$ cat config.mk
export PLATFORM = asap7
export DESIGN_NAME = add_pipe_flat
export DESIGN_NICKNAME = d
export VERILOG_FILES = /design/src/rtl/add_pipe_if.sv /design/src/rtl/add_pipe.sv /design/src/flat_wrapper.sv
export SDC_FILE = /design/constraint.sdc
export NUM_CORES = 1
export LEC_CHECK = 0
export ABC_AREA = 0
export BUFFER_PORTS_ARGS = -buffer_cell BUFx2_ASAP7_75t_R
export CAP_MARGIN = 20
export CORE_ASPECT_RATIO = 1.5
export CORE_MARGIN = 1
export CORE_UTILIZATION = 25
export CORNER = BC
export DETAILED_ROUTE_END_ITERATION = 16
export PLACE_DENSITY_LB_ADDON = 0.15
export SYNTH_ARGS = -nofsm -noshare
export SYNTH_HDL_FRONTEND = slang
export SYNTH_SLANG_ARGS = --single-unit
$ cat constraint.sdc
# times in ps, capacitances in fF
create_clock -name clk -period 400 [get_ports clk]
set_input_delay 40 -clock clk [delete_from_list [all_inputs] [get_ports clk]]
set_output_delay 40 -clock clk [all_outputs]
set_load 2 [all_outputs]
$ cat src/rtl/add_pipe_if.sv
// Operand/result handshake bundle for add_pipe.
// The slave side is the adder; the master side is the producer plus consumer.
interface add_pipe_if #(
    parameter int WIDTH = 32
);
    logic             in_valid;
    logic             in_ready;
    logic [WIDTH-1:0] a;
    logic [WIDTH-1:0] b;
    logic             sub;
    logic             out_valid;
    logic             out_ready;
    logic [WIDTH-1:0] y;
    logic             cout;
    logic             ovf;

    modport master (
        output in_valid, a, b, sub, out_ready,
        input  in_ready, out_valid, y, cout, ovf
    );

    modport slave (
        input  in_valid, a, b, sub, out_ready,
        output in_ready, out_valid, y, cout, ovf
    );
endinterface

$ cat src/rtl/add_pipe.sv
// Pipelined WIDTH-bit adder/subtractor; the carry ripples one WIDTH/STAGES slice per clock.
// Optional: define ADD_PIPE_SAT_EN to saturate y to the signed bound on overflow.
module add_pipe #(
    parameter int WIDTH  = 32,
    parameter int STAGES = 4
) (
    input logic       clk,
    input logic       rst,
    add_pipe_if.slave bus
);
    localparam int S = WIDTH / STAGES;

    logic             vld_q   [STAGES];
    logic             vld_d   [STAGES];
    logic [WIDTH-1:0] a_q     [STAGES];
    logic [WIDTH-1:0] a_d     [STAGES];
    logic [WIDTH-1:0] b_q     [STAGES];
    logic [WIDTH-1:0] b_d     [STAGES];
    logic [WIDTH-1:0] sum_q   [STAGES];
    logic [WIDTH-1:0] sum_d   [STAGES];
    logic             carry_q [STAGES];
    logic             carry_d [STAGES];

    logic [WIDTH-1:0] y_q, y_d, y_n;
    logic             cout_q, cout_d, cout_n;
    logic             ovf_q, ovf_d, ovf_n;

    logic             rdy  [STAGES+1];
    logic             load [STAGES];
    logic             v_in [STAGES];
    logic             c_in [STAGES];
    logic [WIDTH-1:0] a_in [STAGES];
    logic [WIDTH-1:0] b_in [STAGES];
    logic [WIDTH-1:0] s_in [STAGES];
    logic [WIDTH-1:0] nsum [STAGES];
    logic [S:0]       slc  [STAGES];

`ifdef ADD_PIPE_SAT_EN
    function automatic logic signed [WIDTH-1:0] sat_fn(
        input logic signed [WIDTH-1:0] sum,
        input logic                    ovf,
        input logic                    neg_dir
    );
        logic signed [WIDTH-1:0] lim;
        lim = neg_dir ? {1'b1, {(WIDTH-1){1'b0}}} : {1'b0, {(WIDTH-1){1'b1}}};
        return ovf ? lim : sum;
    endfunction
`endif

    always_comb begin
        // A stage can take a beat if it is empty or if anything above it can drain.
        rdy[STAGES] = bus.out_ready;
        for (int k = STAGES - 1; k >= 0; k--) begin
            rdy[k] = !vld_q[k] || rdy[k+1];
        end

        a_in[0] = bus.a;
        b_in[0] = bus.b ^ {WIDTH{bus.sub}};
        c_in[0] = bus.sub;
        s_in[0] = '0;
        v_in[0] = bus.in_valid && !rst;
        for (int k = 1; k < STAGES; k++) begin
            a_in[k] = a_q[k-1];
            b_in[k] = b_q[k-1];
            c_in[k] = carry_q[k-1];
            s_in[k] = sum_q[k-1];
            v_in[k] = vld_q[k-1];
        end

        for (int k = 0; k < STAGES; k++) begin
            load[k]  = v_in[k] && rdy[k];
            vld_d[k] = load[k] || (vld_q[k] && !rdy[k+1]);
            slc[k]   = {1'b0, a_in[k][k*S +: S]} + {1'b0, b_in[k][k*S +: S]} + (S+1)'(c_in[k]);
            nsum[k]  = s_in[k];
            nsum[k][k*S +: S] = slc[k][S-1:0];
            a_d[k]     = load[k] ? a_in[k]   : a_q[k];
            b_d[k]     = load[k] ? b_in[k]   : b_q[k];
            sum_d[k]   = load[k] ? nsum[k]   : sum_q[k];
            carry_d[k] = load[k] ? slc[k][S] : carry_q[k];
        end

        // Carry into the MSB is recovered from the MSB sum bit and its two operand bits.
        cout_n = slc[STAGES-1][S];
        ovf_n  = a_in[STAGES-1][WIDTH-1] ^ b_in[STAGES-1][WIDTH-1]
               ^ nsum[STAGES-1][WIDTH-1] ^ cout_n;
`ifdef ADD_PIPE_SAT_EN
        y_n = sat_fn(nsum[STAGES-1], ovf_n, a_in[STAGES-1][WIDTH-1]);
`else
        y_n = nsum[STAGES-1];
`endif
        y_d    = load[STAGES-1] ? y_n    : y_q;
        cout_d = load[STAGES-1] ? cout_n : cout_q;
        ovf_d  = load[STAGES-1] ? ovf_n  : ovf_q;
    end

    // Control and presented outputs: cleared by reset.
    always_ff @(posedge clk or posedge rst) begin
        if (rst) begin
            vld_q  <= '{default: 1'b0};
            y_q    <= '0;
            cout_q <= 1'b0;
            ovf_q  <= 1'b0;
        end else begin
            vld_q  <= vld_d;
            y_q    <= y_d;
            cout_q <= cout_d;
            ovf_q  <= ovf_d;
        end
    end

    // Intermediate datapath: qualified by the stage valids, so no reset needed.
    always_ff @(posedge clk) begin
        a_q     <= a_d;
        b_q     <= b_d;
        sum_q   <= sum_d;
        carry_q <= carry_d;
    end

    assign bus.in_ready  = !rst && rdy[0];
    assign bus.out_valid = vld_q[STAGES-1];
    assign bus.y         = y_q;
    assign bus.cout      = cout_q;
    assign bus.ovf       = ovf_q;
endmodule

$ cat src/flat_wrapper.sv
// flat-port wrapper written by rule: the top's interface ports become plain ports
module add_pipe_flat 
#(
    parameter int WIDTH  = 32,
    parameter int STAGES = 4
)
  (clk, rst, bus_in_valid, bus_a, bus_b, bus_sub, bus_out_ready, bus_in_ready, bus_out_valid, bus_y, bus_cout, bus_ovf);
  add_pipe_if #(.WIDTH(WIDTH)) bus_i ();
  input logic clk;
  input logic rst;
  input wire logic [$bits(bus_i.in_valid)-1:0] bus_in_valid;
  input wire logic [$bits(bus_i.a)-1:0] bus_a;
  input wire logic [$bits(bus_i.b)-1:0] bus_b;
  input wire logic [$bits(bus_i.sub)-1:0] bus_sub;
  input wire logic [$bits(bus_i.out_ready)-1:0] bus_out_ready;
  output wire logic [$bits(bus_i.in_ready)-1:0] bus_in_ready;
  output wire logic [$bits(bus_i.out_valid)-1:0] bus_out_valid;
  output wire logic [$bits(bus_i.y)-1:0] bus_y;
  output wire logic [$bits(bus_i.cout)-1:0] bus_cout;
  output wire logic [$bits(bus_i.ovf)-1:0] bus_ovf;
  assign bus_i.in_valid = bus_in_valid;
  assign bus_i.a = bus_a;
  assign bus_i.b = bus_b;
  assign bus_i.sub = bus_sub;
  assign bus_i.out_ready = bus_out_ready;
  assign bus_in_ready = bus_i.in_ready;
  assign bus_out_valid = bus_i.out_valid;
  assign bus_y = bus_i.y;
  assign bus_cout = bus_i.cout;
  assign bus_ovf = bus_i.ovf;
  add_pipe #(.WIDTH(WIDTH), .STAGES(STAGES)) u_core (.clk(clk), .rst(rst), .bus(bus_i));
endmodule
==> Word-level counts from Yosys, hierarchy flattened <==
Index checks and enable logic that the tools add are counted.
{ "classes": {"reduce_logical": 27, "n_addsub": 8, "n_bitwise": 4} }
{ "ops": {"columns": ["operator", "count"], "rows": [
  ["8-bit by 8-bit adder with 9-bit output", 4],
  ["9-bit by 1-bit adder with 9-bit output", 4],
  ["32-bit bitwise XOR", 1],
  ["1-bit logical AND", 10],
  ["1-bit zero test", 9],
  ["1-bit logical OR", 8],
  ["1-bit bitwise XOR", 3]
]} }
{ "totals": {"out_inout_bits": 36, "word_cells": 58, "in_bits": 69, "reg_bits": 281} }

==> Logic depth before layout (Yosys ltp) <==
Gate-level depths: netlist (run 1).
{ "logic_depth": {"word_depth": 7, "ltp_mapped": 13, "mapped_depth_nobuf": 12} }

==> Worst setup path before layout (run 1) <==
OpenSTA, ideal clock, no wires.
{ "synth_timing": {"path_type": "input to register", "from": "in bus_sub", "to": "reg u_core.sum_q, in the netlist u_core.nsum[71]", "slack_ps": 76.3, "arrival_time_ps": 308.6, "setup_time_ps": 15.1, "stages": 13, "required_time_ps": 384.9, "n_path_buf": 3, "path_cell_list": "BUFx2 -> BUFx2 -> BUFx2 -> XOR2x2 -> FAx1 -> INVx1 -> FAx1 -> INVx1 -> AND5x1 -> AO211x2 -> OA211x2 -> XNOR2x1 -> OA21x2"} }
{ "synth_via": {"elab_chain_len": 3} }
{ "synth_lines": {"columns": ["element", "line", "source"], "rows": [
  ["from (decl)", "flat_wrapper.sv:14", "input wire logic [$bits(bus_i.sub)-1:0] bus_sub;"],
  ["32-bit bitwise XOR", "add_pipe.sv:58", "b_in[0] = bus.b ^ {WIDTH{bus.sub}};"],
  ["8-bit by 8-bit adder with 9-bit output", "add_pipe.sv:73", "slc[k] = {1'b0, a_in[k][k*S +: S]} + {1'b0, b_in[k][k*S +: S]} + (S+1)'(c_in[k]);"],
  ["9-bit by 1-bit adder with 9-bit output (*)", "add_pipe.sv:73", null],
  ["to (signal assigned)", "add_pipe.sv:115", "sum_q <= sum_d;"],
  ["to (decl)", "add_pipe.sv:19", "logic [WIDTH-1:0] sum_q [STAGES];"]
]} }
Every way passes the cells marked *; elsewhere a longest branch is shown, timed or not.
A chain may end at the register's enable or synchronous reset.

==> Final worst setup path (run 1) <==
{ "layout_timing": {"from": "reg u_core.a_q, in the netlist u_core.a_in[48]", "to": "reg u_core.carry_q, in the netlist u_core.c_in[0]"} }
{ "layout_via": {"elab_chain_len": 2} }
{ "layout_lines": {"columns": ["element", "line", "source"], "rows": [
  ["from (decl)", "add_pipe.sv:15", "logic [WIDTH-1:0] a_q [STAGES];"],
  ["from (signal assigned)", "add_pipe.sv:113", "a_q <= a_d;"],
  ["8-bit by 8-bit adder with 9-bit output", "add_pipe.sv:73", null],
  ["9-bit by 1-bit adder with 9-bit output", "add_pipe.sv:73", null],
  ["to (signal assigned)", "add_pipe.sv:116", "carry_q <= carry_d;"],
  ["to (decl)", "add_pipe.sv:21", "logic carry_q [STAGES];"]
]} }
No other way between the ends.

==> metrics.csv, run 1 <==
metric;value;unit
status;completed;
power share of the clock group;0.282;
Cell Area, Synth;125.8;um2
syn avg cell area;0.1473;um2
cts hold-fix bufs;28;
Power, Total;2.891;mW
post-synthesis xor/xnor area fraction;0.09316;
Congestion Overflow GR;0;
CTS tree;built;
largest family of logic cells by synthesized area;compound AO/OA/AOI/OAI gates;
Synth top area share;0.3407;
final hold violations;0;
Fmax;3586;MHz
most frequent cells in the layout;147 x DFFHQNx1, 132 x BUFx2, 86 x OA21x2;
GR Util All Layers;0.04708;
gpl congestion;0.5093;
Sw Ratio;0.2887;
worst-skew pair later-pin latency;61;ps
die height;29.48;um
Final Skew;5.073;ps
Synth Flop Type;DFFHQNx1;
Slew headroom;0.3686;
cts bufs inserted;17;
drt pass-1 iters;3;
Area contributors post-synth;DFFHQNx1 34%, DFFASRHQNx1 11%, OA21x2 7.0%;
crit start category;flip-flop;
Post-CTS Setup Inserts;0;
antenna diode count;0;
Routed WL per cell;1.804;um
Area growth syn-to-layout;17.12;%
Async SR Flop Fraction;0.2054;
area leader, netlist;DFFHQNx1;
DPL Wire Length;1671;um
fin. max-slew vios;0;
Seq/Total Area, Yosys;0.4552;
first-pass GRT wire length;3589;um
Max-cap violations;0;
commonest non-fill, non-tap cell in the layout;DFFHQNx1;
Cell Pwr Density;19620;mW/mm2
total number of vias;7041;
clk sinks;185;
Final #Nets;1081;
setup TNS;0;ps
share of cells above drive strength 1;0.4631;
vias in the first global route;6815;
share of synthesized cell area in full adder, half adder and majority cells;0.03812;
Bufs on Longest Clock Path;2;
Avg Vias per Cell;5.786;
DRC;0;
final worst-path cycle share;0.6972;
final setup violation count;0;
Worst-path clk slew;12;ps
post-synthesis compound-gate area fraction;0.2003;
Die ar.;598.9;um2
Seq pwr share;0.420;
die width;20.32;um
Post-Synthesis Cells;854;
Largest stage delay, worst path;34;ps
Leak Pwr;90.95;nW
Cell Rows;101;
min Tclk post-route;278.9;ps
quantity of I/O buffers inserted on ports;104;
peak supply drop;5.178;mV
Gate power share;0.297;
CP max-delay cell;DFFHQNx1;
fin cells;1217;
post-synthesis simple-gate area fraction;0.1563;
synth warn;1;
min-delay worst type;input port to flip-flop;
worst-path cell chain;INVx1, FAx1, MAJx2, MAJx2, INVx1, FAx1, MAJx2, MAJx2, MAJx2, MAJx2, NAND2x1, OA21x2;
post-route antenna net violation count;0;
largest net degree at the start of global routing;60;
Initial DRC Count;162;
worst-path fanout max;2;
cell mode on critical path;MAJx2;
Worst Tran Pin Value;202.0;ps
WS Path Type;flip-flop to flip-flop;
count of cell types in the netlist;41;
WL final;2196;um
H-tree depth;4;
I/O pin total;105;
Req. time, crit path;450;ps
Int Pwr;2.057;mW
register bit count reported by yosys;185;
unrepaired setup endpoints after global routing;no;
Setup crit end kind;flip-flop;
cts repair resizes;0;
dpl cells;1157;
cell at the root of the clock tree;BUFx8;
Starting Density;0.2528;
crit path DAT;328;ps
Placeable Area;497.7;um2
P_sw;0.8347;mW
critical path: cells and delay by family, from the launching register on:
kind | cells | cell delay, ps
buf+inv | 2 | 23
compound gates | 1 | 17
fa+ha+maj | 8 | 183
flops | 1 | 34
simple gates | 1 | 7
metrics by stage:
stage                       util  hold WS, ps  instance area [um2]  setup WS (ps)
final                     0.2961        3.405                147.4          121.1
after global routing      0.2961        1.391                147.4          111.7
after CTS                 0.2961      0.04271                147.4          119.2
after detailed placement  0.2765        35.99                137.6          115.3
after global placement    0.2765        35.65                137.6          116.4
after floorplan                -        34.64                127.4          76.32
Yosys cell counts (all sizes together) (6+ instances only):
| master | instances |
|---|---|
| NOR2 | 35 |
| FA | 10 |
| AO221 | 6 |
| OA21 | 86 |
| OR2 | 9 |
| MAJ | 21 |
| OA211 | 6 |
| OR3 | 7 |
| XOR2 | 44 |
| BUF | 48 |
| NAND2 | 82 |
| AND2 | 75 |
| XNOR2 | 29 |
| DFFHQN | 147 |
| INV | 67 |
| AOI21 | 73 |
| DFFASRHQN | 38 |
| AND3 | 8 |
| AO21 | 40 |
flip-flops by register name, indices dropped and copies added (netlist names):
register,flops
u_core.a_in,48
u_core.b_in,48
u_core.nsum,48
u_core.bus.y,32
u_core.c_in,3
u_core.v_in,3
u_core.bus.cout,1
u_core.bus.out_valid,1
u_core.bus.ovf,1
worst paths after layout:
check	slack [ps]	endpoint	from	cells after the start
max in group asynchronous	325	u_core.bus.y[30]	rst	5
min in group asynchronous	8	u_core.v_in[2]	rst	4
worst max-delay path	121	u_core.c_in[0]	u_core.a_in[48]	12
worst min register to register	36	u_core.b_in[62]	u_core.b_in[62]	1
worst max register to register	121	u_core.c_in[0]	u_core.a_in[48]	12
worst min-delay path	3	u_core.bus.out_valid	bus_out_ready	3
layout make-up:
cell class                 instances  area (um2)
multi-input combinational        553       61.45
fill                            2304       350.4
tie                               38       1.662
inverter                          67       2.931
clock buffer                      21       6.736
clock inverter                    11      0.9769
timing repair buffer             140       10.44
tap                              202       5.890
sequential                       185       57.27
power groups by stage:
stage	Clock, mW	Combinational [mW]	Sequential (mW)
after CTS	0.833	0.875	1.22
after detailed placement	0	0.868	1.24
after global routing	0.852	0.912	1.23
after floorplan	0	0.738	1.21
after global placement	0	0.864	1.24
final	0.815	0.860	1.22
logic make-up after synthesis:
kind of cell	after synthesis
AOI/OAI and AO/OA	229
other	1
and+or+nand+nor	220
buffers and inverters	115
DFF	185
adders and majority gates	31
xor gates and xnor gates	73
per-layer routing:
| layer | up-vias | global-route usage | wire, um |
|---|---|---|---|
| M4 | 46 | 0.01498 | 118 |
| M2 | 3801 | 0.1201 | 1088 |
| M7 | - | 0 | 0 |
| M5 | 0 | 0.01605 | 62 |
| M6 | 0 | 0 | 0 |
| M3 | 192 | 0.08188 | 926 |
| M1 | 3002 | - | - |
(Power assumes the default switching activity.)
==> inputs of run 2 (changes only) <==
==> constraint.sdc (replaced) <==
# times in ps, capacitances in fF
create_clock -name clk -period 270 [get_ports clk]
set_input_delay 27 -clock clk [delete_from_list [all_inputs] [get_ports clk]]
set_output_delay 27 -clock clk [all_outputs]
set_load 2 [all_outputs]
==> metrics.csv, run 2 (synthesis gave the netlist of run 1 again) <==
metric;value;unit;change
status;completed;;unchanged
Placed Area;139.5;um2;was 137.6 um2
Die ar.;598.9;um2;unchanged
I/O pin total;105;;unchanged
R2R Setup Slk;6;ps;was 121 ps
die height;29.48;um;unchanged
crit path DAT;312;ps;was 328 ps
DRC;0;;unchanged
min Tclk post-route;264.1;ps;was 278.9 ps
hold path start;bus_a[13];;was bus_out_ready
Fmax;3787;MHz;was 3586 MHz
final setup violation count;0;;unchanged
Leak Pwr;96.30;nW;was 90.95 nW
dpl cells;1177;;was 1,157
cell at the root of the clock tree;BUFx8;;unchanged
largest net degree at the start of global routing;53;;was 60
r2r startpoint;u_core.a_in[48];;unchanged
quantity of I/O buffers inserted on ports;104;;unchanged
worst-path fanout max;2;;unchanged
die width;20.32;um;unchanged
vias in the first global route;7060;;was 6,815
fin cells;1298;;was 1,217
Worst Hold Depth;4;;was 3
WS Path Type;flip-flop to flip-flop;;unchanged
crit start category;flip-flop;;unchanged
Area growth syn-to-layout;22.76;%;was 17.12%
R2R depth;12;;unchanged
min-delay worst type;input port to flip-flop;;unchanged
Worst Tran Pin Value;114.4;ps;was 202.0 ps
drt pass-1 iters;4;;was 3
DPL Wire Length;1711;um;was 1671 um
Register Area;57.27;um2;unchanged
Final Skew;8.274;ps;was 5.073 ps
Initial DRC Count;153;;was 162
Slew headroom;0.6425;;was 0.3686
first-pass GRT wire length;3672;um;was 3589 um
Starting Density;0.2528;;unchanged
Congestion Overflow GR;0;;unchanged
Worst-path clk slew;12;ps;about the same
worst-skew pair later-pin latency;63;ps;was 61 ps
Setup crit end kind;flip-flop;;unchanged
Max-cap violations;0;;unchanged
commonest non-fill, non-tap cell in the layout;BUFx2;;was DFFHQNx1
CTS tree;built;;unchanged
Bufs on Longest Clock Path;2;;unchanged
Cell Pwr Density;28700;mW/mm2;was 19,620 mW/mm2
GR Util All Layers;0.04788;;was 0.04708
fillers;2315;;was 2,304
Final #Nets;1162;;was 1,081
area of the multi-input gates;61.45;um2;unchanged
most frequent cells in the layout;186 x BUFx2, 147 x DFFHQNx1, 86 x OA21x2;;was 147 x DFFHQNx1, 132 x BUFx2, 86 x OA21x2
post-route antenna net violation count;0;;unchanged
Routed WL per cell;1.723;um;was 1.804 um
H-tree depth;4;;unchanged
WL final;2237;um;was 2196 um
unrepaired setup endpoints after global routing;yes;;was no
Setup WS pre-CTS;-2.182;ps;was 115.3 ps
worst reg2reg endpoint;u_core.c_in[0];;unchanged
Power, Total;4.433;mW;was 2.891 mW
final instance area;154.5;um2;was 147.4 um2
antenna diode count;0;;unchanged
clk sinks;185;;unchanged
final hold violations;0;;unchanged
final worst setup slack;5.933;ps;was 121.1 ps
Req. time, crit path;318;ps;was 450 ps
peak supply drop;8.652;mV;was 5.178 mV
final worst-path cycle share;0.9780;;was 0.6972
share of cells above drive strength 1;0.5073;;was 0.4631
WHS Endpoint;u_core.a_in[77];;was u_core.bus.out_valid
fin. max-slew vios;0;;unchanged
Cell Rows;101;;unchanged
Avg Vias per Cell;5.598;;was 5.786
cts bufs inserted;17;;unchanged
Placeable Area;497.7;um2;unchanged
gpl congestion;0.5129;;was 0.5093
total number of vias;7266;;was 7,041
run 2: changes by cell type in the layout (fill, tap and decap cells not counted), sizes merged:
cell,delta
INV,-5
BUF,+86
run 2: how the worst max path moves through the flow:
stage,startpoint,end,slack (ps),depth (start not counted)
2_1_floorplan,u_core.a_in[48],u_core.c_in[0],1,12
3_3_place_gp,u_core.a_in[48],u_core.c_in[0],-0.2,12
3_5_place_dp,u_core.a_in[48],u_core.c_in[0],-2,12
4_1_cts,u_core.b_in[48],u_core.c_in[0],0.8,12
5_1_grt,u_core.a_in[48],u_core.c_in[0],-2,12
6_report,u_core.a_in[48],u_core.c_in[0],6,12
run 2: cell type report:
| class | count | area share |
|---|---|---|
| multi-input cells | 553 | 0.3979 |
| flip-flops and latches | 185 | 0.3708 |
| repair buffers | 221 | 0.1092 |
| clock buffers | 26 | 0.05069 |
| well taps | 202 | 0.03813 |
| inverters | 67 | 0.01944 |
| tie cells | 38 | 0.01076 |
| clock inverters | 6 | 0.003115 |
run 2: critical path, cell delays in order, from the launching register on:
cell,delay [ps]
DFFHQNx1,37
INVx2,10
FAx1,18
MAJx2,24
MAJx2,22
INVx2,7
FAx1,17
MAJx2,25
MAJx2,22
MAJx2,21
MAJx2,20
NAND2x1,7
OA21x2,17
run 2: where the power goes:
group	internal, mW	switching [mW]	leakage, nW	total [mW]
registers	1.56	0.240	26.0	1.80
logic	0.796	0.551	62.1	1.35
clock network	0.845	0.445	8.21	1.29
total	3.20	1.24	96.3	4.43
run 2: repair_timing:
| action | in CTS | in global routing |
|---|---|---|
| pin swaps | 4 | 9 |
| hold endpoints to repair | 52 | 5 |
| resized for setup | 3 | 2 |
| setup buffers | 3 | 5 |
| hold buffers | 79 | 2 |
| setup endpoints to repair | 1 | 3 |
run 2: per-layer routing:
metal | wire length [um] | track usage
M2 | 1105 | 0.1210
M7 | 0 | 0
M4 | 122 | 0.01596
M3 | 949 | 0.08427
M6 | 0 | 0
M5 | 59 | 0.01538
run 2: stage by stage:
| step | hold WS (ps) | util | setup TNS (ps) |
|---|---|---|---|
| after global routing | 0.3270 | 0.3103 | -2.290 |
| final | 3.100 | 0.3103 | 0 |
| after floorplan | 22.66 | - | 0 |
| after CTS | 0.6272 | 0.3091 | 0 |
| after global placement | 35.57 | 0.2802 | -0.2436 |
| after detailed placement | 35.92 | 0.2802 | -2.182 |
